Note: the PDK is modified. The flow below ran on IHP SG13G2 with a modified .lib file, in which the cells' delays, pin capacitances and power were randomly rescaled. The results are therefore not those of the original IHP SG13G2. The other PDK files (.lef, .gds, wire RC) are unchanged.

$ cat config.mk
export PLATFORM = ihp-sg13g2
export DESIGN_NAME = toggle_hs_rx
export DESIGN_NICKNAME = d
export VERILOG_FILES = /design/src/rtl/toggle_hs_pkg.sv /design/src/rtl/sync_ff_chain.sv /design/src/rtl/toggle_hs_rx.sv
export SDC_FILE = /design/constraint.sdc
export NUM_CORES = 1
export LEC_CHECK = 0
export ABC_CLOCK_PERIOD_IN_PS = 1100
export BUFFER_PORTS_ARGS = -buffer_cell sg13g2_buf_1
export CAP_MARGIN = 15
export CORE_AREA = 17 17 80 83
export DETAILED_ROUTE_END_ITERATION = 8
export DIE_AREA = 0 0 97 100
export LIB_FILES = /design/modified/sg13g2_stdcell_typ_1p20V_25C.lib
export PLACE_DENSITY = 0.48
export RECOVER_POWER = 100
export SYNTH_ARGS = -nofsm -noshare
export SYNTH_HDL_FRONTEND = slang
export SYNTH_SLANG_ARGS = --single-unit
$ cat constraint.sdc
create_clock -name CLK -period 1.1 [get_ports CLK]
set_clock_uncertainty 0.2 [all_clocks]
set_input_delay 0.22 -clock CLK [delete_from_list [all_inputs] [get_ports CLK]]
set_output_delay 0.22 -clock CLK [all_outputs]
set_load 0.03 [all_outputs]
$ cat src/rtl/toggle_hs_pkg.sv
// toggle_hs_pkg: FSM state encoding and synchroniser depth limits shared by the toggle handshake RX/TX pair.
package toggle_hs_pkg;
  localparam logic ST_IDLE  = 1'b0;
  localparam logic ST_VALID = 1'b1;
  localparam int SYNC_STAGES_MIN = 2;
  localparam int SYNC_STAGES_MAX = 4;
endpackage

$ cat src/rtl/sync_ff_chain.sv
// sync_ff_chain: reset-to-0 multi-flop synchroniser for a single-bit level signal.
module sync_ff_chain #(
  parameter int STAGES = 2
) (
  input  logic CLK,
  input  logic RST,
  input  logic d_i,
  output logic q_o
);
  logic [STAGES-1:0] sync_q;
  always_ff @(posedge CLK)
    if (!RST) sync_q <= '0;
    else sync_q <= {sync_q[STAGES-2:0], d_i};
  assign q_o = sync_q[STAGES-1];
endmodule

$ cat src/rtl/toggle_hs_rx.sv
// toggle_hs_rx: 2-phase handshake receiver presenting each toggle-announced word on a valid/ready port.
// Define TOGGLE_HS_RX_ERR_EN to add the sticky ERR protocol-violation output.
module toggle_hs_rx
  import toggle_hs_pkg::*;
#(
  parameter int DATA_W      = 8,
  parameter int SYNC_STAGES = 2
) (
  input  logic              CLK,
  input  logic              RST,
  input  logic              REQ_TGL,
  input  logic [DATA_W-1:0] DATA_IN,
  output logic              OUT_VALID,
  input  logic              OUT_READY,
  output logic [DATA_W-1:0] OUT_DATA,
  output logic              ACK_TGL
`ifdef TOGGLE_HS_RX_ERR_EN
  ,
  output logic              ERR
`endif
);
  localparam int STAGES = (SYNC_STAGES < SYNC_STAGES_MIN) ? SYNC_STAGES_MIN :
                          (SYNC_STAGES > SYNC_STAGES_MAX) ? SYNC_STAGES_MAX : SYNC_STAGES;
  logic              req_s, evt;
  logic              state_q, state_d;
  logic              req_seen_q, req_seen_d;
  logic              ack_q, ack_d;
  logic [DATA_W-1:0] data_q, data_d;
  sync_ff_chain #(.STAGES(STAGES)) u_req_sync (
    .CLK(CLK),
    .RST(RST),
    .d_i(REQ_TGL),
    .q_o(req_s)
  );
  assign evt = req_s != req_seen_q;
  always_comb begin
    state_d    = state_q;
    req_seen_d = req_seen_q;
    ack_d      = ack_q;
    data_d     = data_q;
    if (state_q == ST_IDLE) begin
      if (evt) begin
        data_d     = DATA_IN;
        req_seen_d = req_s;
        state_d    = ST_VALID;
      end
    end else if (OUT_READY) begin
      ack_d   = ~ack_q;
      state_d = ST_IDLE;
    end
  end
  always_ff @(posedge CLK)
    if (!RST) begin
      state_q    <= ST_IDLE;
      req_seen_q <= 1'b0;
      ack_q      <= 1'b0;
      data_q     <= '0;
    end else begin
      state_q    <= state_d;
      req_seen_q <= req_seen_d;
      ack_q      <= ack_d;
      data_q     <= data_d;
    end
  assign OUT_VALID = state_q == ST_VALID;
  assign OUT_DATA  = data_q;
  assign ACK_TGL   = ack_q;
`ifdef TOGGLE_HS_RX_ERR_EN
  // In VALID req_seen still holds the captured level, so any evt is a premature toggle.
  logic err_q, err_d;
  assign err_d = err_q | (state_q == ST_VALID && evt);
  always_ff @(posedge CLK)
    if (!RST) err_q <= 1'b0;
    else err_q <= err_d;
  assign ERR = err_q;
`endif
endmodule

$ cat ihp-sg13g2_excerpts/config.mk
# Some lines of ihp-sg13g2/config.mk
# A value set with ?= is a default, which the design's own settings replace.
export DONT_USE_CELLS += \
sg13g2_lgcp_1 \
sg13g2_sighold \
sg13g2_slgcp_1 \
sg13g2_dfrbp_2
export IO_PLACER_V ?= Metal2
export IO_PLACER_H ?= Metal3
export MIN_ROUTING_LAYER    ?= Metal2
export MAX_ROUTING_LAYER    ?= Metal5
$ cat ihp-sg13g2_excerpts/tech.lef
# Some lines of ihp-sg13g2/lef/sg13g2_tech.lef
LAYER Metal2
  TYPE ROUTING ;
  DIRECTION VERTICAL ;
  PITCH 0.48 ;
  WIDTH 0.20 ;
END Metal2
LAYER Metal3
  TYPE ROUTING ;
  DIRECTION HORIZONTAL ;
  PITCH 0.42 ;
  WIDTH 0.20 ;
END Metal3
LAYER Metal4
  TYPE ROUTING ;
  DIRECTION VERTICAL ;
  PITCH 0.48 ;
  WIDTH 0.20 ;
END Metal4
LAYER Metal5
  TYPE ROUTING ;
  DIRECTION HORIZONTAL ;
  PITCH 0.42 ;
  WIDTH 0.20 ;
END Metal5
# Some lines of ihp-sg13g2/lef/sg13g2_stdcell.lef
SITE CoreSite
  CLASS CORE ;
  SIZE 0.48 BY 3.78 ;
END CoreSite
$ cat ihp-sg13g2_excerpts/setRC.tcl
# Some lines of ihp-sg13g2/setRC.tcl
# Resistance in kohm and capacitance in pF, per um of wire. Final timing uses extracted values instead.
set_layer_rc -layer Metal2 -resistance 2.53519E-03 -capacitance 1.69121E-04
set_layer_rc -layer Metal3 -resistance 1.54329E-03 -capacitance 1.82832E-04
set_layer_rc -layer Metal4 -resistance 6.31424E-04 -capacitance 1.66454E-04
set_layer_rc -layer Metal5 -resistance 6.84051E-04 -capacitance 8.57431E-05
set_wire_rc -signal -resistance 2.07259E-03 -capacitance 1.73072E-04
set_wire_rc -clock -resistance 2.48603E-03 -capacitance 1.44812E-04
$ cat ihp-sg13g2_excerpts/modified/cells.lib
/* Modified .lib (not the original IHP SG13G2 values) */
/* Excerpt of the modified library that the flow read. It holds, for a selection of cell families,
   the type with the most total area after synthesis (run 1). Some cells of the worst setup path
   after synthesis (run 1) are included. Delay tables are given for some arcs of that path, cut to
   the rows and columns near its slews and loads. Where several tables fit an arc's edges, the
   slowest sets its delay; tables that set no delay on this path are left out. The other tables are
   samples, cut to their first index points. Everything else is left out. */
/* /design/modified/sg13g2_stdcell_typ_1p20V_25C.lib (modified) */
library (sg13g2_stdcell_typ_1p20V_25C) {
  delay_model : table_lookup;
  capacitive_load_unit (1,pf);
  leakage_power_unit : "1pW";
  time_unit : "1ns";
  voltage_unit : "1V";
  nom_voltage : 1.2;
  power_lut_template (POWER_7x7ds1) {
    variable_1 : input_transition_time;
    variable_2 : total_output_net_capacitance;
  }
  lu_table_template (TIMING_DELAY_7x7ds1) {
    variable_1 : input_net_transition;
    variable_2 : total_output_net_capacitance;
  }
  power_lut_template (passive_POWER_7x1ds1) {
    variable_1 : input_transition_time;
  }
  cell (sg13g2_and2_1) {
    area : 9.072;
    cell_leakage_power : 52.2918;
    pin (X) {
      direction : "output";
      function : "(A*B)";
      max_capacitance : 0.3;
      timing () {
        related_pin : "A";
        timing_sense : positive_unate;
        timing_type : combinational;
        cell_rise (TIMING_DELAY_7x7ds1) {
          index_1 ("0.0186, 0.0966, 0.174");
          index_2 ("0.001, 0.0234, 0.039");
          values ( \
            "0.0676235, 0.137784, 0.182361", \
            "0.100457, 0.17161, 0.216109", \
            "0.122003, 0.193999, 0.238729" \
          );
        }
      }
      internal_power () {
        related_pin : "B";
        rise_power (POWER_7x7ds1) {
          index_1 ("0.0186, 0.0966");
          index_2 ("0.001, 0.0234, 0.039");
          values ( \
            "0.0132703, 0.0139538, 0.0139578", \
            "0.0128516, 0.0134635, 0.013627" \
          );
        }
      }
    }
    pin (A) {
      direction : "input";
      capacitance : 0.0029748;
      rise_capacitance : 0.00297691;
      fall_capacitance : 0.00297267;
    }
    pin (B) {
      direction : "input";
      capacitance : 0.00296726;
      rise_capacitance : 0.00302971;
      fall_capacitance : 0.00290481;
    }
  }
  cell (sg13g2_buf_1) {
    area : 7.2576;
    cell_leakage_power : 51.849;
    pin (X) {
      direction : "output";
      function : "A";
      max_capacitance : 0.3;
      timing () {
        related_pin : "A";
        timing_sense : positive_unate;
        timing_type : combinational;
        cell_rise (TIMING_DELAY_7x7ds1) {
          index_1 ("0.0186, 0.0966");
          index_2 ("0.001, 0.0234");
          values ( \
            "0.0427428, 0.0991709", \
            "0.0713579, 0.128336" \
          );
        }
      }
    }
    pin (A) {
      direction : "input";
      capacitance : 0.00271607;
      rise_capacitance : 0.00275128;
      fall_capacitance : 0.00268086;
    }
  }
  cell (sg13g2_dfrbpq_1) {
    area : 48.9888;
    cell_leakage_power : 316.52;
    pin (Q) {
      direction : "output";
      function : "IQ";
      max_capacitance : 0.3;
      timing () {
        related_pin : "CLK";
        timing_sense : non_unate;
        timing_type : rising_edge;
        cell_fall (TIMING_DELAY_7x7ds1) {
          index_1 ("0.0186, 0.0966, 0.174");
          index_2 ("0.0234, 0.039, 0.0648");
          values ( \
            "0.221665, 0.258355, 0.318911", \
            "0.261664, 0.298499, 0.359023", \
            "0.288433, 0.325228, 0.385733" \
          );
        }
      }
    }
    pin (CLK) {
      direction : "input";
      capacitance : 0.00276968;
      rise_capacitance : 0.00296935;
      fall_capacitance : 0.00253673;
      internal_power () {
        rise_power (passive_POWER_7x1ds1) {
          index_1 ("0.0186, 0.0966, 0.174");
          values ( \
            "0.0228669, 0.0220672, 0.0221219" \
          );
        }
      }
    }
    pin (D) {
      direction : "input";
      capacitance : 0.00141962;
      rise_capacitance : 0.00140953;
      fall_capacitance : 0.00142972;
    }
    pin (RESET_B) {
      direction : "input";
      capacitance : 0.00508666;
      rise_capacitance : 0.00509659;
      fall_capacitance : 0.00507838;
    }
    ff (IQ,IQN) {
      clear : "RESET_B'";
      clocked_on : "CLK";
      next_state : "D";
    }
  }
  cell (sg13g2_mux2_1) {
    area : 18.144;
    cell_leakage_power : 142.877;
    pin (X) {
      direction : "output";
      function : "(!S*A0)+(S*A1)";
      max_capacitance : 0.3;
      timing () {
        related_pin : "S";
        timing_sense : negative_unate;
        timing_type : combinational;
        when : "(A0 * !A1)";
        cell_fall (TIMING_DELAY_7x7ds1) {
          index_1 ("0.174, 0.3294, 0.6408");
          index_2 ("0.001, 0.0234, 0.039");
          values ( \
            "0.177805, 0.238421, 0.271907", \
            "0.205879, 0.266582, 0.299976", \
            "0.246944, 0.307668, 0.34115" \
          );
        }
      }
      internal_power () {
        related_pin : "S";
        rise_power (POWER_7x7ds1) {
          index_1 ("0.0186, 0.0966");
          index_2 ("0.001, 0.0234, 0.039");
          values ( \
            "0.0118906, 0.0123892, 0.0124252", \
            "0.0117709, 0.0122442, 0.0123207" \
          );
        }
      }
    }
    pin (A0) {
      direction : "input";
      capacitance : 0.00289177;
      rise_capacitance : 0.00293593;
      fall_capacitance : 0.0028476;
    }
    pin (A1) {
      direction : "input";
      capacitance : 0.00299999;
      rise_capacitance : 0.00304398;
      fall_capacitance : 0.00295601;
    }
    pin (S) {
      direction : "input";
      capacitance : 0.00525232;
      rise_capacitance : 0.00530045;
      fall_capacitance : 0.00520419;
    }
  }
  cell (sg13g2_nand2b_1) {
    area : 9.072;
    cell_leakage_power : 79.7432;
    pin (Y) {
      direction : "output";
      function : "!(!A_N*B)";
      max_capacitance : 0.3;
      timing () {
        related_pin : "A_N";
        timing_sense : positive_unate;
        timing_type : combinational;
        cell_rise (TIMING_DELAY_7x7ds1) {
          index_1 ("0.0186, 0.0966, 0.174");
          index_2 ("0.001, 0.0234");
          values ( \
            "0.0390674, 0.0881723", \
            "0.0640808, 0.113614", \
            "0.0798563, 0.129842" \
          );
        }
      }
    }
    pin (A_N) {
      direction : "input";
      capacitance : 0.00266819;
      rise_capacitance : 0.0027038;
      fall_capacitance : 0.00263259;
    }
    pin (B) {
      direction : "input";
      capacitance : 0.00360019;
      rise_capacitance : 0.00374101;
      fall_capacitance : 0.00345938;
    }
  }
  cell (sg13g2_nor2_2) {
    area : 10.8864;
    cell_leakage_power : 134.347;
    pin (Y) {
      direction : "output";
      function : "!(A+B)";
      max_capacitance : 0.3;
      timing () {
        related_pin : "A";
        timing_sense : negative_unate;
        timing_type : combinational;
        cell_rise (TIMING_DELAY_7x7ds1) {
          index_1 ("0.0966, 0.174, 0.3294");
          index_2 ("0.0234, 0.039, 0.0648");
          values ( \
            "0.153326, 0.205017, 0.289134", \
            "0.180018, 0.234724, 0.320515", \
            "0.222301, 0.285223, 0.37858" \
          );
        }
      }
    }
    pin (A) {
      direction : "input";
      capacitance : 0.00661578;
      rise_capacitance : 0.00656366;
      fall_capacitance : 0.00666791;
    }
    pin (B) {
      direction : "input";
      capacitance : 0.00638892;
      rise_capacitance : 0.00655628;
      fall_capacitance : 0.00622156;
    }
  }
  cell (sg13g2_tiehi) {
    area : 7.2576;
    cell_leakage_power : 23.2264;
    pin (L_HI) {
      direction : "output";
      function : "1";
    }
  }
  cell (sg13g2_xnor2_1) {
    area : 14.5152;
    cell_leakage_power : 95.4358;
    pin (Y) {
      direction : "output";
      function : "!(A^B)";
      max_capacitance : 0.3;
      timing () {
        related_pin : "A";
        timing_sense : non_unate;
        timing_type : combinational;
        cell_rise (TIMING_DELAY_7x7ds1) {
          index_1 ("0.0186, 0.0966, 0.174");
          index_2 ("0.001, 0.0234, 0.039");
          values ( \
            "0.0353575, 0.12117, 0.179626", \
            "0.0532596, 0.142079, 0.200771", \
            "0.0643807, 0.160139, 0.219338" \
          );
        }
      }
    }
    pin (A) {
      direction : "input";
      capacitance : 0.0062964;
      rise_capacitance : 0.00633358;
      fall_capacitance : 0.00625923;
    }
    pin (B) {
      direction : "input";
      capacitance : 0.00569891;
      rise_capacitance : 0.00572276;
      fall_capacitance : 0.00567505;
    }
  }
}
# results with the modified .lib
==> Word-level counts from Yosys, hierarchy flattened <==
Cells that the tools add are included.
{ "totals": {"register_bits": 13, "input_bits": 12, "output_inout_bits": 10, "elab_cells": 13} }
{ "op_classes": {"n_eq_ne": 1, "mux": 3, "n_bitwise": 2, "reduce_logical": 2} }
{ "op_table": {"columns": ["operator", "count"], "rows": [
  ["2-bit AND reduction", 2],
  ["1-bit 2-to-1 mux", 3],
  ["1-bit NOT", 2],
  ["1-bit inequality test", 1]
]} }

==> Depth between registers and ports, before layout <==
Gate-level depths: netlist (run 1).
{ "depth": {"word_depth": 3, "ltp_mapped": 3, "depth_no_buf": 3} }

==> Cells and area by module <==
A second synthesis (run 1) with hierarchy kept.
{ "hier_totals": {"hier_cells": 51, "area_unflattened_um2": 1074.1} }
{ "modules_own_cells": {"columns": ["module", "n_inst", "cells_each", "area_per_inst_um2", "seq_area_each_um2"], "rows": [
  ["toggle_hs_rx", 1, 46, 950.7, 538.9],
  ["sync_ff_chain", 1, 5, 123.4, 98.0]
]} }

==> Least setup slack after synthesis (run 1) <==
Ideal clock, no wire load.
{ "synth_path": {"kind": "flip-flop to flip-flop", "startpoint": "register state_q, in the netlist OUT_VALID", "endpoint": "register data_q[3], in the netlist OUT_DATA[3]", "setup_ns": 0.128, "t_arrival_ns": 0.698, "required_ns": 0.772, "slack_ns": 0.074, "path_stages_with_launch": 3, "path_buffers": 0, "synth_period_minus_slack_ns": 1.026, "cell_sequence": "dfrbpq_1 nor2_2 mux2_1"} }
{ "synth_between": {"elab_chain_cells": 2} }
{ "synth_rtl": {"columns": ["item", "line_no", "source"], "rows": [
  ["start: declaration", "toggle_hs_rx.sv:25", "logic state_q, state_d;"],
  ["start signal: assignment", "toggle_hs_rx.sv:59", "state_q <= state_d;"],
  ["1-bit NOT (no source line)", null, null],
  ["2-bit AND reduction (no source line)", null, null],
  ["end signal: assignment", "toggle_hs_rx.sv:62", "data_q <= data_d;"],
  ["end: declaration", "toggle_hs_rx.sv:28", "logic [DATA_W-1:0] data_q, data_d;"]
]} }
Every way passes these cells.
A chain may end at the register's enable or synchronous reset.

==> Worst setup path after layout (run 1) <==
{ "layout_path": {"startpoint": "register state_q, in the netlist OUT_VALID", "endpoint": "output OUT_VALID"} }
{ "layout_lines": {"columns": ["item", "line_no", "source"], "rows": [
  ["end: declaration", "toggle_hs_rx.sv:13", "output logic OUT_VALID,"]
]} }
No word-level cell between the ends.

==> Use of the excerpt's cells after synthesis (run 1) <==
{ "synth_cells_by_type": {"columns": ["lib_cell", "count", "area_um2"], "rows": [
  ["dfrbpq_1", 13, 636.9],
  ["and2_1", 20, 181.4],
  ["mux2_1", 8, 145.2],
  ["xnor2_1", 2, 29.0],
  ["buf_1", 2, 14.5],
  ["nor2_2", 1, 10.9],
  ["nand2b_1", 1, 9.1],
  ["tiehi", 1, 7.3],
  ["types not in the excerpt (3)", 3, 39.9],
  ["total", 51, 1074.1]
]} }

==> Slew, load and delay along the worst setup path after synthesis (run 1) <==
Ideal clock, no wire load.
{ "synth_path_start": {"kind": "flip-flop to flip-flop", "launch_clk_at_ns": 0.0000} }
{ "synth_path_arcs": {"columns": ["lib_cell", "pins", "edge_in_out", "in_slew_ns", "fanout", "load_cap_pF", "arc_delay_ns"], "rows": [
  ["dfrbpq_1", "CLK->Q", "rise->fall", 0.0000, 5, 0.0479, 0.2696],
  ["nor2_2", "A->Y", "fall->rise", 0.1606, 8, 0.0424, 0.2409],
  ["mux2_1", "S->X", "rise->fall", 0.2209, 1, 0.0014, 0.1874]
]} }
{ "synth_capture": {"t_arrival_ns": 0.6979, "required_ns": 0.7720, "slack_ns": 0.0740} }

# results with the modified .lib
==> results.md, run 1 <==
* Outcome: finished, final reports clean
* Combinational share of power at 7.3%
* Pre-Repair DR Iteration Count at 2
* DR DRC count at 0
* Hold Fails Final Rpt at 0
* Synth unique cells at 11
* Global routing Metal4 resource utilization at 0%
* Area share of the largest cell type after synthesis at 59.3%
* Maximum number of buffers from clock root to sink at 2
* Number of filler instances in the final layout at 257
* Setup_tns at 0 ns
* Slowest cell delay on critical path at 0.27 ns
* First-pass GRT wire length at 2.53 mm
* Avg WL per Cell at 17.5 µm
* Worst slew margin relative to its limit at 95.0%
* Critical path buffers and inverters at 1
* Number of resized instances in the post-cts repair step at 0
* Final estimated routing congestion in global placement at 0.471
* Most heavily used metal layer in global routing: Metal2
* Initial antenna violation count at 0
* Initial standard-cell utilization of the core at 28.5%
* Shortest clock period the worst path allows after layout at 0.984 ns
* First-iteration detailed-routing DRC count at 14
* Row count at 16
* Horizontal die dimension at 97 µm
* Number of well taps at 0
* Post-CTS setup repair buffer count at 0
* All-layer global routing usage at 2.61%
* Max Freq at 1020 MHz
* Fraction of layout cells with a size suffix above 1 at 6.59%
* Finished Core Util at 36.5%
* Slew at the pin closest to its max-slew limit at 0.126 ns
* Area inside the core boundary at 3770 µm²
* Number of max-fanout violations in the final report at 0
* Register share of total power at 80.8%
* Max IR drop VDD at 4800 µV
* Crit path kind: flop to output port
* Overflow left after global routing at 0
* Endpoint required time on the critical path at 0.68 ns
* ANT cells at 0
* Cell accounting for the most synthesized area: sg13g2_dfrbpq_1
* Portion of total power attributed to the clock network at 11.9%
* Syn_area_per_cell at 21.1 µm²
* Global-route track usage on Metal2 at 7.09%
* Skew-Pair Late Insertion Delay at 0.15 ns
* Setup WS pre-CTS at 0.124 ns
* Net switching power at 0.152 mW
* Worst path top cell family by delay: flip-flops
* Period utilisation layout at 89.5%
* CTS Sinks at 13
* Number of max-slew violations in the final report at 0
* Count of pins on the block boundary at 22
* Critical path endpoint category: output port
* DR vias/cell at 4.11
* Number of nets still failing antenna checks after routing at 0
* TritonCTS clock tree: done
* Internal power of the cells at 1.56 mW
* Switching power share of the total at 8.89%
* Sequential-to-total area share from yosys stat at 59.3%
* Total wire length at 1.60 mm
* CP Max Fanout at 5
* Critical path cell sequence: buf_1
* Total die area at 9700 µm²
* CTS Buf Count at 3
* Post-synthesis instance total at 51
* DR vias at 374
* Unrepaired setup endpoints after global routing: false
* Metal3 capacity usage during global routing at 3.84%
* Vias in the first global route at 429
* Slack of the critical path at 0.116 ns
* Crit path launch type: flop
* Number of nets at the end of the flow at 104
* Post-DP HPWL at 1.33 mm
* Layout overhead on the synthesized area at 28.4%
* Synth warn at 1
* Quantity of I/O buffers inserted on ports at 21
* Signal arrival time at the worst endpoint at 0.56 ns
* Ranking of synthesized cells by area: sg13g2_dfrbpq_1, sg13g2_and2_1, sg13g2_mux2_1, sg13g2_xnor2_1, sg13g2_mux2_2
* LEAKAGE at 63.0 nW
* Overall die height at 100 µm
* CTS Root Cell: sg13g2_buf_2
* P per Cell Area at 1240 nW/µm²
* Register bit count reported by yosys at 13
* Class of the worst hold path: flop to flop
* Largest net degree at the start of global routing at 9
* Max_cap viols at 0
* Post-CTS Hold Fix Bufs at 1
* Clock-pin slew on the worst setup and hold paths at 0.06 ns
* Number of failing setup endpoints in the final timing report at 0
* Mapped Area at 1070 µm²
* Pwr Total at 1.71 mW
* H-tree depth at 1
* Slowest library cell on the worst path: sg13g2_dfrbpq_1
## power by group through the flow
stage                     Combinational, mW  Sequential (mW)  Clock (mW)
after floorplan                      0.0636             1.43           0
after global placement                0.123             1.41           0
after detailed placement              0.124             1.41           0
after CTS                             0.128             1.38       0.217
after global routing                  0.134             1.38       0.239
final                                 0.125             1.38       0.204
## final cells by class
| class | instances | area [µm²] | area share [%] |
|---|---|---|---|
| Sequential cell | 13 | 637 | 46.2 |
| Multi-Input combinational cell | 35 | 415 | 30.1 |
| Timing Repair Buffer | 26 | 200 | 14.5 |
| Tie cell | 13 | 94.3 | 6.84 |
| Clock buffer | 3 | 27.2 | 1.97 |
| Clock inverter | 1 | 5.44 | 0.395 |
## kinds of logic after synthesis
group	after synthesis	synth area share (%)
AND/OR/NAND/NOR	24	20.6
flip-flops	13	59.3
other	1	0.676
multiplexers	9	15.4
XOR/XNOR	2	2.70
buffers and inverters	2	1.35
## Yosys cell counts (all sizes together)
master  count
and2       20
tiehi       1
mux2        9
buf         2
and3        1
dfrbpq     13
xnor2       2
nand2       1
nor2        1
nand2b      1
## worst reg2reg max path, stage delays in order (launching register included)
cell and delay [ns]:
sg13g2_dfrbpq_1 0.21, sg13g2_xnor2_1 0.08, sg13g2_nor2_2 0.06, sg13g2_buf_2 0.13, sg13g2_mux2_1 0.17
## metrics by stage
stage | cell area, µm² | hold WS [ns] | std cells
6_report | 1380 | 0.0853 | 91
5_1_grt | 1380 | 0.0845 | 91
4_1_cts | 1380 | 0.0894 | 91
3_5_place_dp | 1330 | 0.0698 | 86
3_3_place_gp | 1330 | 0.0712 | 86
2_1_floorplan | 1160 | 0.0638 | 63
## per-layer routing
metal	up-vias	wire length (µm)
Metal1	243	-
Metal2	131	946
Metal3	0	651
Metal4	0	0
Metal5	-	0
## cells in the final DEF, fill, tap and decap left out, drive strengths merged
cell type    netlist  final
nand2              1      1
nor2               1      1
tiehi              1     13
dlygate4sd3        0      1
dfrbpq            13     13
inv                0      1
nand2b             1      1
and2              20     20
and3               1      1
xnor2              2      2
mux2               9      9
buf                2     28
## flip-flops by register name (all words and copies together), names as in the netlist
signal,count
ACK_TGL,1
OUT_DATA,8
OUT_VALID,1
req_seen_q,1
u_req_sync.sync_q,2
## worst paths after layout
check	from	end	slack (ns)	cells past startpoint
worst max-delay path	OUT_VALID$_SDFF_PN0_	OUT_VALID	0.12	1
worst min register to register	u_req_sync.sync_q[0]$_SDFF_PN0_	u_req_sync.sync_q[1]$_SDFF_PN0_	0.09	1
worst max register to register	req_seen_q$_SDFFE_PN0P_	OUT_DATA[4]$_SDFFE_PN0P_	0.13	4
worst min-delay path	u_req_sync.sync_q[0]$_SDFF_PN0_	u_req_sync.sync_q[1]$_SDFF_PN0_	0.09	1
Power figures use the tool's default switching activity.
==> run 2: changes to the inputs <==
--- a/config.mk
+++ b/config.mk
@@ -16,4 +16,5 @@
 export RECOVER_POWER = 100
 export SYNTH_ARGS = -nofsm -noshare
 export SYNTH_HDL_FRONTEND = slang
+export SYNTH_HIERARCHICAL = 1
 export SYNTH_SLANG_ARGS = --single-unit
==> constraint.sdc (replaced) <==
create_clock -name CLK -period 1.1 [get_ports CLK]
set_clock_uncertainty 0.2 [all_clocks]
set_input_delay 0.11 -clock CLK [delete_from_list [all_inputs] [get_ports CLK]]
set_output_delay 0.11 -clock CLK [all_outputs]
set_load 0.03 [all_outputs]
# results with the modified .lib
==> run 2 against run 1 <==
Net effect:
- critical path depth grew 4
- routed wire length grew 13%
- clock power about the same
- global-route usage up 0.36 points
- synthesized area stayed put
- combinational power increased by 34%
- non-clock buffer count up 10
- critical endpoint is now OUT_DATA[5]$_SDFFE_PN0P_
- sequential cell count did not move
- critical path type is now input port to flop
- synthesized cell count unchanged
- register-to-register slack barely moved
- core utilization rose by 4.4 points
==> results.md, run 2 <==
* Outcome: finished, final reports clean (unchanged)
* Post-route cell area at 1550 µm² (was 1380 µm²)
* Synth unique cells at 11 (unchanged)
* Critical path buffers and inverters at 3 (was 1)
* Worst hold slack across all endpoints at 0.0857 ns (was 0.0853 ns)
* Ranking of synthesized cells by area: sg13g2_dfrbpq_1, sg13g2_and2_1, sg13g2_mux2_1, sg13g2_xnor2_1, sg13g2_mux2_2 (unchanged)
* Pre-Repair DR Iteration Count at 3 (was 2)
* Placed instance area at 1330 µm² (about the same)
* Max Freq at 988 MHz (was 1020 MHz)
* Slowest cell delay on critical path at 0.30 ns (was 0.27 ns)
* Metal4 wire len at 13 µm (was 0 µm)
* Number of max-fanout violations in the final report at 0 (unchanged)
* Initial standard-cell utilization of the core at 28.5% (unchanged)
* Row count at 16 (unchanged)
* Shortest clock period the worst path allows after layout at 1.01 ns (was 0.984 ns)
* Critical path cell sequence: dlygate4sd3_1, buf_1, buf_2, and2_1, mux2_1 (was buf_1)
* H-tree depth at 1 (unchanged)
* CTS Sinks at 13 (unchanged)
* Total wire length at 1.81 mm (was 1.60 mm)
* Class of the worst hold path: flop to flop (unchanged)
* TritonCTS clock tree: done (unchanged)
* Register bit count reported by yosys at 13 (unchanged)
* CTS Buf Count at 3 (unchanged)
* Number of max-slew violations in the final report at 0 (unchanged)
* Clock-pin slew on the worst setup and hold paths at 0.06 ns (about the same)
* Worst path top cell family by delay: buffers and inverters (was flip-flops)
* Number of well taps at 0 (unchanged)
* Slack of the critical path at 0.0882 ns (was 0.116 ns)
* Non-filler instance count after layout at 101 (was 91)
* DR DRC count at 0 (unchanged)
* Slew at the pin closest to its max-slew limit at 0.128 ns (was 0.126 ns)
* Count of pins on the block boundary at 22 (unchanged)
* Flip-flop count of the largest register after layout at 8 (unchanged)
* Total die area at 9700 µm² (unchanged)
* Setup_tns at 0 ns (unchanged)
* Endpoint required time on the critical path at 0.93 ns (was 0.68 ns)
* Overflow left after global routing at 0 (unchanged)
* DR vias at 426 (was 374)
* First-iteration detailed-routing DRC count at 6 (was 14)
* Vias in the first global route at 496 (was 429)
* Maximum number of buffers from clock root to sink at 2 (unchanged)
* Initial antenna violation count at 0 (unchanged)
* Area inside the core boundary at 3770 µm² (unchanged)
* Max_cap viols at 0 (unchanged)
* Cell accounting for the most synthesized area: sg13g2_dfrbpq_1 (unchanged)
* Crit path launch type: input port (was flop)
* ANT cells at 0 (unchanged)
* Syn_area_per_cell at 21.1 µm² (unchanged)
* Number of failing setup endpoints in the final timing report at 0 (unchanged)
* Worst slew margin relative to its limit at 94.9% (was 95.0%)
* Skew-Pair Late Insertion Delay at 0.15 ns (about the same)
* Number of nets still failing antenna checks after routing at 0 (unchanged)
* Fraction of layout cells with a size suffix above 1 at 7.92% (was 6.59%)
* Post-synthesis instance total at 51 (unchanged)
* Critical path endpoint category: flop (was output port)
* Period utilisation layout at 92.0% (was 89.5%)
* First-pass GRT wire length at 2.96 mm (was 2.53 mm)
* CTS Root Cell: sg13g2_buf_2 (unchanged)
* Wire length the detailed router placed on Metal2 at 1.12 mm (was 946 µm)
* CP Max Fanout at 8 (was 5)
* Number of filler instances in the final layout at 244 (was 257)
* Signal arrival time at the worst endpoint at 0.84 ns (was 0.56 ns)
* Sequential-to-total area share from yosys stat at 59.3% (unchanged)
* Ys flop type: sg13g2_dfrbpq_1 (unchanged)
* Largest net degree at the start of global routing at 9 (unchanged)
* Mapped Area at 1070 µm² (unchanged)
* Top cells by instance count after synthesis: sg13g2_and2_1, sg13g2_dfrbpq_1, sg13g2_mux2_1 (unchanged)
* Number of nets at the end of the flow at 114 (was 104)
* Most common cell in the synthesized netlist: sg13g2_and2_1 (unchanged)
* Overall die height at 100 µm (unchanged)
* Hold Fails Final Rpt at 0 (unchanged)
* Placed instance count at 86 (unchanged)
* Synth warn at 4 (was 1)
* Layout overhead on the synthesized area at 43.9% (was 28.4%)
* Final estimated routing congestion in global placement at 0.482 (was 0.471)
* P per Cell Area at 1140 nW/µm² (was 1240 nW/µm²)
* DR vias/cell at 4.22 (was 4.11)
* Horizontal die dimension at 97 µm (unchanged)
* Metal3 WL at 675 µm (was 651 µm)
* Max IR drop VDD at 4890 µV (was 4800 µV)
* Crit path kind: input port to flop (was flop to output port)
* Unrepaired setup endpoints after global routing: false (unchanged)
* Highest-count cells in the layout ignoring fill and taps: sg13g2_buf_1, sg13g2_and2_1, sg13g2_dfrbpq_1, sg13g2_tiehi, sg13g2_dlygate4sd3_1 (was sg13g2_buf_1, sg13g2_and2_1, sg13g2_dfrbpq_1, sg13g2_tiehi, sg13g2_mux2_1)
* Post-DP HPWL at 1.37 mm (was 1.33 mm)
* All-layer global routing usage at 2.96% (was 2.61%)
* Slowest library cell on the worst path: sg13g2_dlygate4sd3_1 (was sg13g2_dfrbpq_1)
* Avg WL per Cell at 17.9 µm (was 17.5 µm)
* Quantity of I/O buffers inserted on ports at 21 (unchanged)
* Setup WS pre-CTS at 0.144 ns (was 0.124 ns)
* Most common cell after layout, fill and taps aside: sg13g2_buf_1 (unchanged)
* LEAKAGE at 60.7 nW (was 63.0 nW)
* Area share of the largest cell type after synthesis at 59.3% (unchanged)
## run 2: repair_timing
action | 4_1_cts | 5_1_grt
endpoints found under the setup margin | 0 | 2
endpoints found under the hold margin | 12 | 0
gates resized for setup | 0 | 2
setup buffers | 0 | 0
hold buffers | 11 | 0
## run 2: through the flow
step / power [mW] / utilization, %
floorplan: 1.49 / -
global placement: 1.53 / 35.2
detailed placement: 1.53 / 35.2
CTS: 1.77 / 40.9
global route: 1.79 / 41.0
finish: 1.76 / 41.0
## run 2: path summary, 6_finish.rpt
| path | startpoint | end | slack (ns) | cells after the start |
|---|---|---|---|---|
| worst max-delay path | RST | OUT_DATA[5]$_SDFFE_PN0P_ | 0.09 | 5 |
| worst min-delay path | u_req_sync/sync_q[0]$_SDFF_PN0_ | u_req_sync/sync_q[1]$_SDFF_PN0_ | 0.09 | 1 |
| worst max register to register | req_seen_q$_SDFFE_PN0P_ | OUT_DATA[0]$_SDFFE_PN0P_ | 0.14 | 4 |
| worst min register to register | u_req_sync/sync_q[0]$_SDFF_PN0_ | u_req_sync/sync_q[1]$_SDFF_PN0_ | 0.09 | 1 |
## run 2: metal layers
layer	global-route usage [%]	vias to the layer above	part of all wire [%]
Metal1	-	259	-
Metal5	0	-	0
Metal4	0	0	0.72
Metal3	4.03	2	37
Metal2	8.52	165	62
## run 2: power breakdown
| part | switching (mW) | total, mW | internal (mW) |
|---|---|---|---|
| Combinational | 0.0538 | 0.167 | 0.114 |
| Clock | 0.0963 | 0.207 | 0.111 |
| Sequential | 0.00894 | 1.38 | 1.38 |
## run 2: final cells by class
cell class                      count  area, µm²  area share [%]
Clock inverter                      1       5.44           0.352
Tie cell                           13       94.3            6.10
Sequential cell                    13        637            41.2
Clock buffer                        3       27.2            1.76
Multi-Input combinational cell     35        415            26.9
Timing Repair Buffer               36        367            23.7
## run 2: cell families after synthesis
kind of cell | count (synthesis) | synth area share, %
xor gates and xnor gates | 2 | 2.70
muxes | 9 | 15.4
other | 2 | 1.35
and+or+nand+nor | 24 | 20.6
buffers and inverters | 1 | 0.676
DFF | 13 | 59.3
==> run 3: changes to the inputs <==
--- a/config.mk
+++ b/config.mk
@@ -14,6 +14,7 @@
 export LIB_FILES = /design/modified/sg13g2_stdcell_typ_1p20V_25C.lib
 export PLACE_DENSITY = 0.48
 export RECOVER_POWER = 100
+export SETUP_SLACK_MARGIN = 0.15
 export SYNTH_ARGS = -nofsm -noshare
 export SYNTH_HDL_FRONTEND = slang
 export SYNTH_HIERARCHICAL = 1
# results with the modified .lib
==> run 3 against run 2 <==
Net effect:
- sequential share of layout area rose by 0.31 points
- clock power barely moved
- fmax rose by 5.2%
- highest routed layer is now Metal3
- cell area fell by 0.47%
- sequential power barely moved
- combinational power barely moved
- critical path depth fell by 1
- register-to-register slack barely moved
==> results.md, run 3 (synthesized netlist as in run 2, its figures left out) <==
* Quantity of I/O buffers inserted on ports at 21 (unchanged)
* Number of failing setup endpoints in the final timing report at 0 (unchanged)
* Shortest clock period the worst path allows after layout at 0.962 ns (was 1.01 ns)
* Worst path top cell family by delay: flip-flops (was buffers and inverters)
* Setup_tns at 0 ns (unchanged)
* Slowest cell delay on critical path at 0.21 ns (was 0.30 ns)
* Maximum number of buffers from clock root to sink at 2 (unchanged)
* Portion of total power attributed to the clock network at 11.7% (was 11.8%)
* Number of max-slew violations in the final report at 0 (unchanged)
* Vias in the first global route at 483 (was 496)
* Max IR drop VDD at 7800 µV (was 4890 µV)
* Max_cap viols at 0 (unchanged)
* Pre-Repair DR Iteration Count at 2 (was 3)
* Non-filler instance count after layout at 100 (was 101)
* Metal4 wire len at 0 µm (was 13 µm)
* Period utilisation layout at 87.4% (was 92.0%)
* Horizontal die dimension at 97 µm (unchanged)
* Register share of total power at 78.7% (about the same)
* Fraction of layout cells with a size suffix above 1 at 6.00% (was 7.92%)
* Flip-flop count of the largest register after layout at 8 (unchanged)
* Critical path cell sequence: xnor2_1, nor2_1, buf_8, mux2_1 (was dlygate4sd3_1, buf_1, buf_2, and2_1, mux2_1)
* Number of nets at the end of the flow at 113 (was 114)
* DR vias at 420 (was 426)
* Outcome: finished, final reports clean (unchanged)
* Signal arrival time at the worst endpoint at 0.79 ns (was 0.84 ns)
* Total wire length at 1.79 mm (was 1.81 mm)
* Post-DP HPWL at 1.36 mm (was 1.37 mm)
* Avg WL per Cell at 17.9 µm (about the same)
* CTS Sinks at 13 (unchanged)
* Area inside the core boundary at 3770 µm² (unchanged)
* DR vias/cell at 4.20 (was 4.22)
* H-tree depth at 1 (unchanged)
* Switching power share of the total at 8.96% (was 9.04%)
* TritonCTS clock tree: done (unchanged)
* Endpoint required time on the critical path at 0.93 ns (about the same)
* Crit path launch type: flop (was input port)
* Most common cell after layout, fill and taps aside: sg13g2_buf_1 (unchanged)
* Internal power of the cells at 1.60 mW (about the same)
* CTS Buf Count at 3 (unchanged)
* Placed instance count at 86 (unchanged)
* First-iteration detailed-routing DRC count at 10 (was 6)
* Hold Fails Final Rpt at 0 (unchanged)
* Total die area at 9700 µm² (unchanged)
* All-layer global routing usage at 2.94% (was 2.96%)
* P per Cell Area at 1140 nW/µm² (about the same)
* CTS Root Cell: sg13g2_buf_2 (unchanged)
* Critical path endpoint category: flop (unchanged)
* Overall die height at 100 µm (unchanged)
* Count of pins on the block boundary at 22 (unchanged)
* Overflow left after global routing at 0 (unchanged)
* Slowest library cell on the worst path: sg13g2_dfrbpq_1 (was sg13g2_dlygate4sd3_1)
* First-pass GRT wire length at 2.84 mm (was 2.96 mm)
* Clock-pin slew on the worst setup and hold paths at 0.07 ns (was 0.06 ns)
* DR DRC count at 0 (unchanged)
* Initial standard-cell utilization of the core at 28.5% (unchanged)
* Initial antenna violation count at 0 (unchanged)
* ANT cells at 0 (unchanged)
* Number of max-fanout violations in the final report at 0 (unchanged)
* Critical path buffers and inverters at 1 (was 3)
* LEAKAGE at 60.5 nW (was 60.7 nW)
* Highest-count cells in the layout ignoring fill and taps: sg13g2_buf_1, sg13g2_and2_1, sg13g2_tiehi, sg13g2_dfrbpq_1, sg13g2_dlygate4sd3_1 (was sg13g2_buf_1, sg13g2_and2_1, sg13g2_dfrbpq_1, sg13g2_tiehi, sg13g2_dlygate4sd3_1)
* Metal3 WL at 724 µm (was 675 µm)
* Largest net degree at the start of global routing at 9 (unchanged)
* Number of well taps at 0 (unchanged)
* Net switching power at 0.158 mW (was 0.159 mW)
* Row count at 16 (unchanged)
* Post-route cell area at 1540 µm² (was 1550 µm²)
* CP Max Fanout at 8 (unchanged)
* Wire length the detailed router placed on Metal2 at 1.06 mm (was 1.12 mm)
* Layout overhead on the synthesized area at 43.2% (was 43.9%)
* Worst hold slack across all endpoints at 0.0624 ns (was 0.0857 ns)
* Worst slew margin relative to its limit at 95.1% (was 94.9%)
* Skew-Pair Late Insertion Delay at 0.14 ns (was 0.15 ns)
* Slew at the pin closest to its max-slew limit at 0.123 ns (was 0.128 ns)
* Number of nets still failing antenna checks after routing at 0 (unchanged)
* Placed instance area at 1330 µm² (about the same)
* Class of the worst hold path: input port to flop (was flop to flop)
* Post-CTS setup repair buffer count at 0 (unchanged)
* Final estimated routing congestion in global placement at 0.481 (was 0.482)
* Crit path kind: flop to flop (was input port to flop)
* Combinational share of power at 9.6% (was 9.5%)
* Max Freq at 1040 MHz (was 988 MHz)
* Unrepaired setup endpoints after global routing: false (unchanged)
==> run 3: repair_timing <==
item                                   CTS  global route
setup endpoints to repair                8             3
endpoints found under the hold margin   11             0
resized for setup                        2             2
hold buffers                            10             0
pin swaps                                0             1
==> run 3: per-stage QoR <==
| stage | setup WS [ns] | total power [mW] | utilization, % |
|---|---|---|---|
| 2_1_floorplan | 0.136 | 1.49 | - |
| 5_1_grt | 0.106 | 1.80 | 40.8 |
| 6_report | 0.138 | 1.76 | 40.8 |
| 3_3_place_gp | 0.149 | 1.53 | 35.3 |
| 4_1_cts | 0.165 | 1.77 | 40.9 |
| 3_5_place_dp | 0.129 | 1.53 | 35.3 |
==> run 3: layout make-up <==
class                           instances  area (µm²)
Clock buffer                            3        27.2
Clock inverter                          1        5.44
Tie cell                               13        94.3
Fill cell                             248        2240
Sequential cell                        13         639
Timing Repair Buffer                   35         361
Multi-Input combinational cell         35         412
==> run 3: worst min-delay path: cells and delay by family <==
| kind | cells | cell delay [ns] |
|---|---|---|
| mux | 1 | 0.10 |
| buf+inv | 1 | 0.08 |
| simple gates | 1 | 0.09 |
==> run 3: final timing paths <==
check | from | end | slack, ns | depth (start not counted)
worst min register to register | u_req_sync/sync_q[0]$_SDFF_PN0_ | u_req_sync/sync_q[1]$_SDFF_PN0_ | 0.08 | 1
worst min-delay path | RST | OUT_DATA[5]$_SDFFE_PN0P_ | 0.06 | 3
worst max register to register | u_req_sync/sync_q[1]$_SDFF_PN0_ | OUT_DATA[7]$_SDFFE_PN0P_ | 0.14 | 4
worst max-delay path | u_req_sync/sync_q[1]$_SDFF_PN0_ | OUT_DATA[7]$_SDFFE_PN0P_ | 0.14 | 4
==> run 3: routing by layer <==
| metal | up-vias | part of all wire (%) | global-route usage [%] |
|---|---|---|---|
| Metal5 | - | 0 | 0 |
| Metal1 | 258 | - | - |
| Metal4 | 0 | 0 | 0 |
| Metal2 | 162 | 59 | 8.10 |
| Metal3 | 0 | 40 | 4.25 |
==> run 3: power by group through the flow <==
stage / logic [mW] / registers, mW / clock network, mW
finish: 0.168 / 1.38 / 0.207
global route: 0.180 / 1.38 / 0.239
CTS: 0.172 / 1.38 / 0.216
detailed placement: 0.124 / 1.41 / 0
global placement: 0.124 / 1.41 / 0
floorplan: 0.0608 / 1.43 / 0
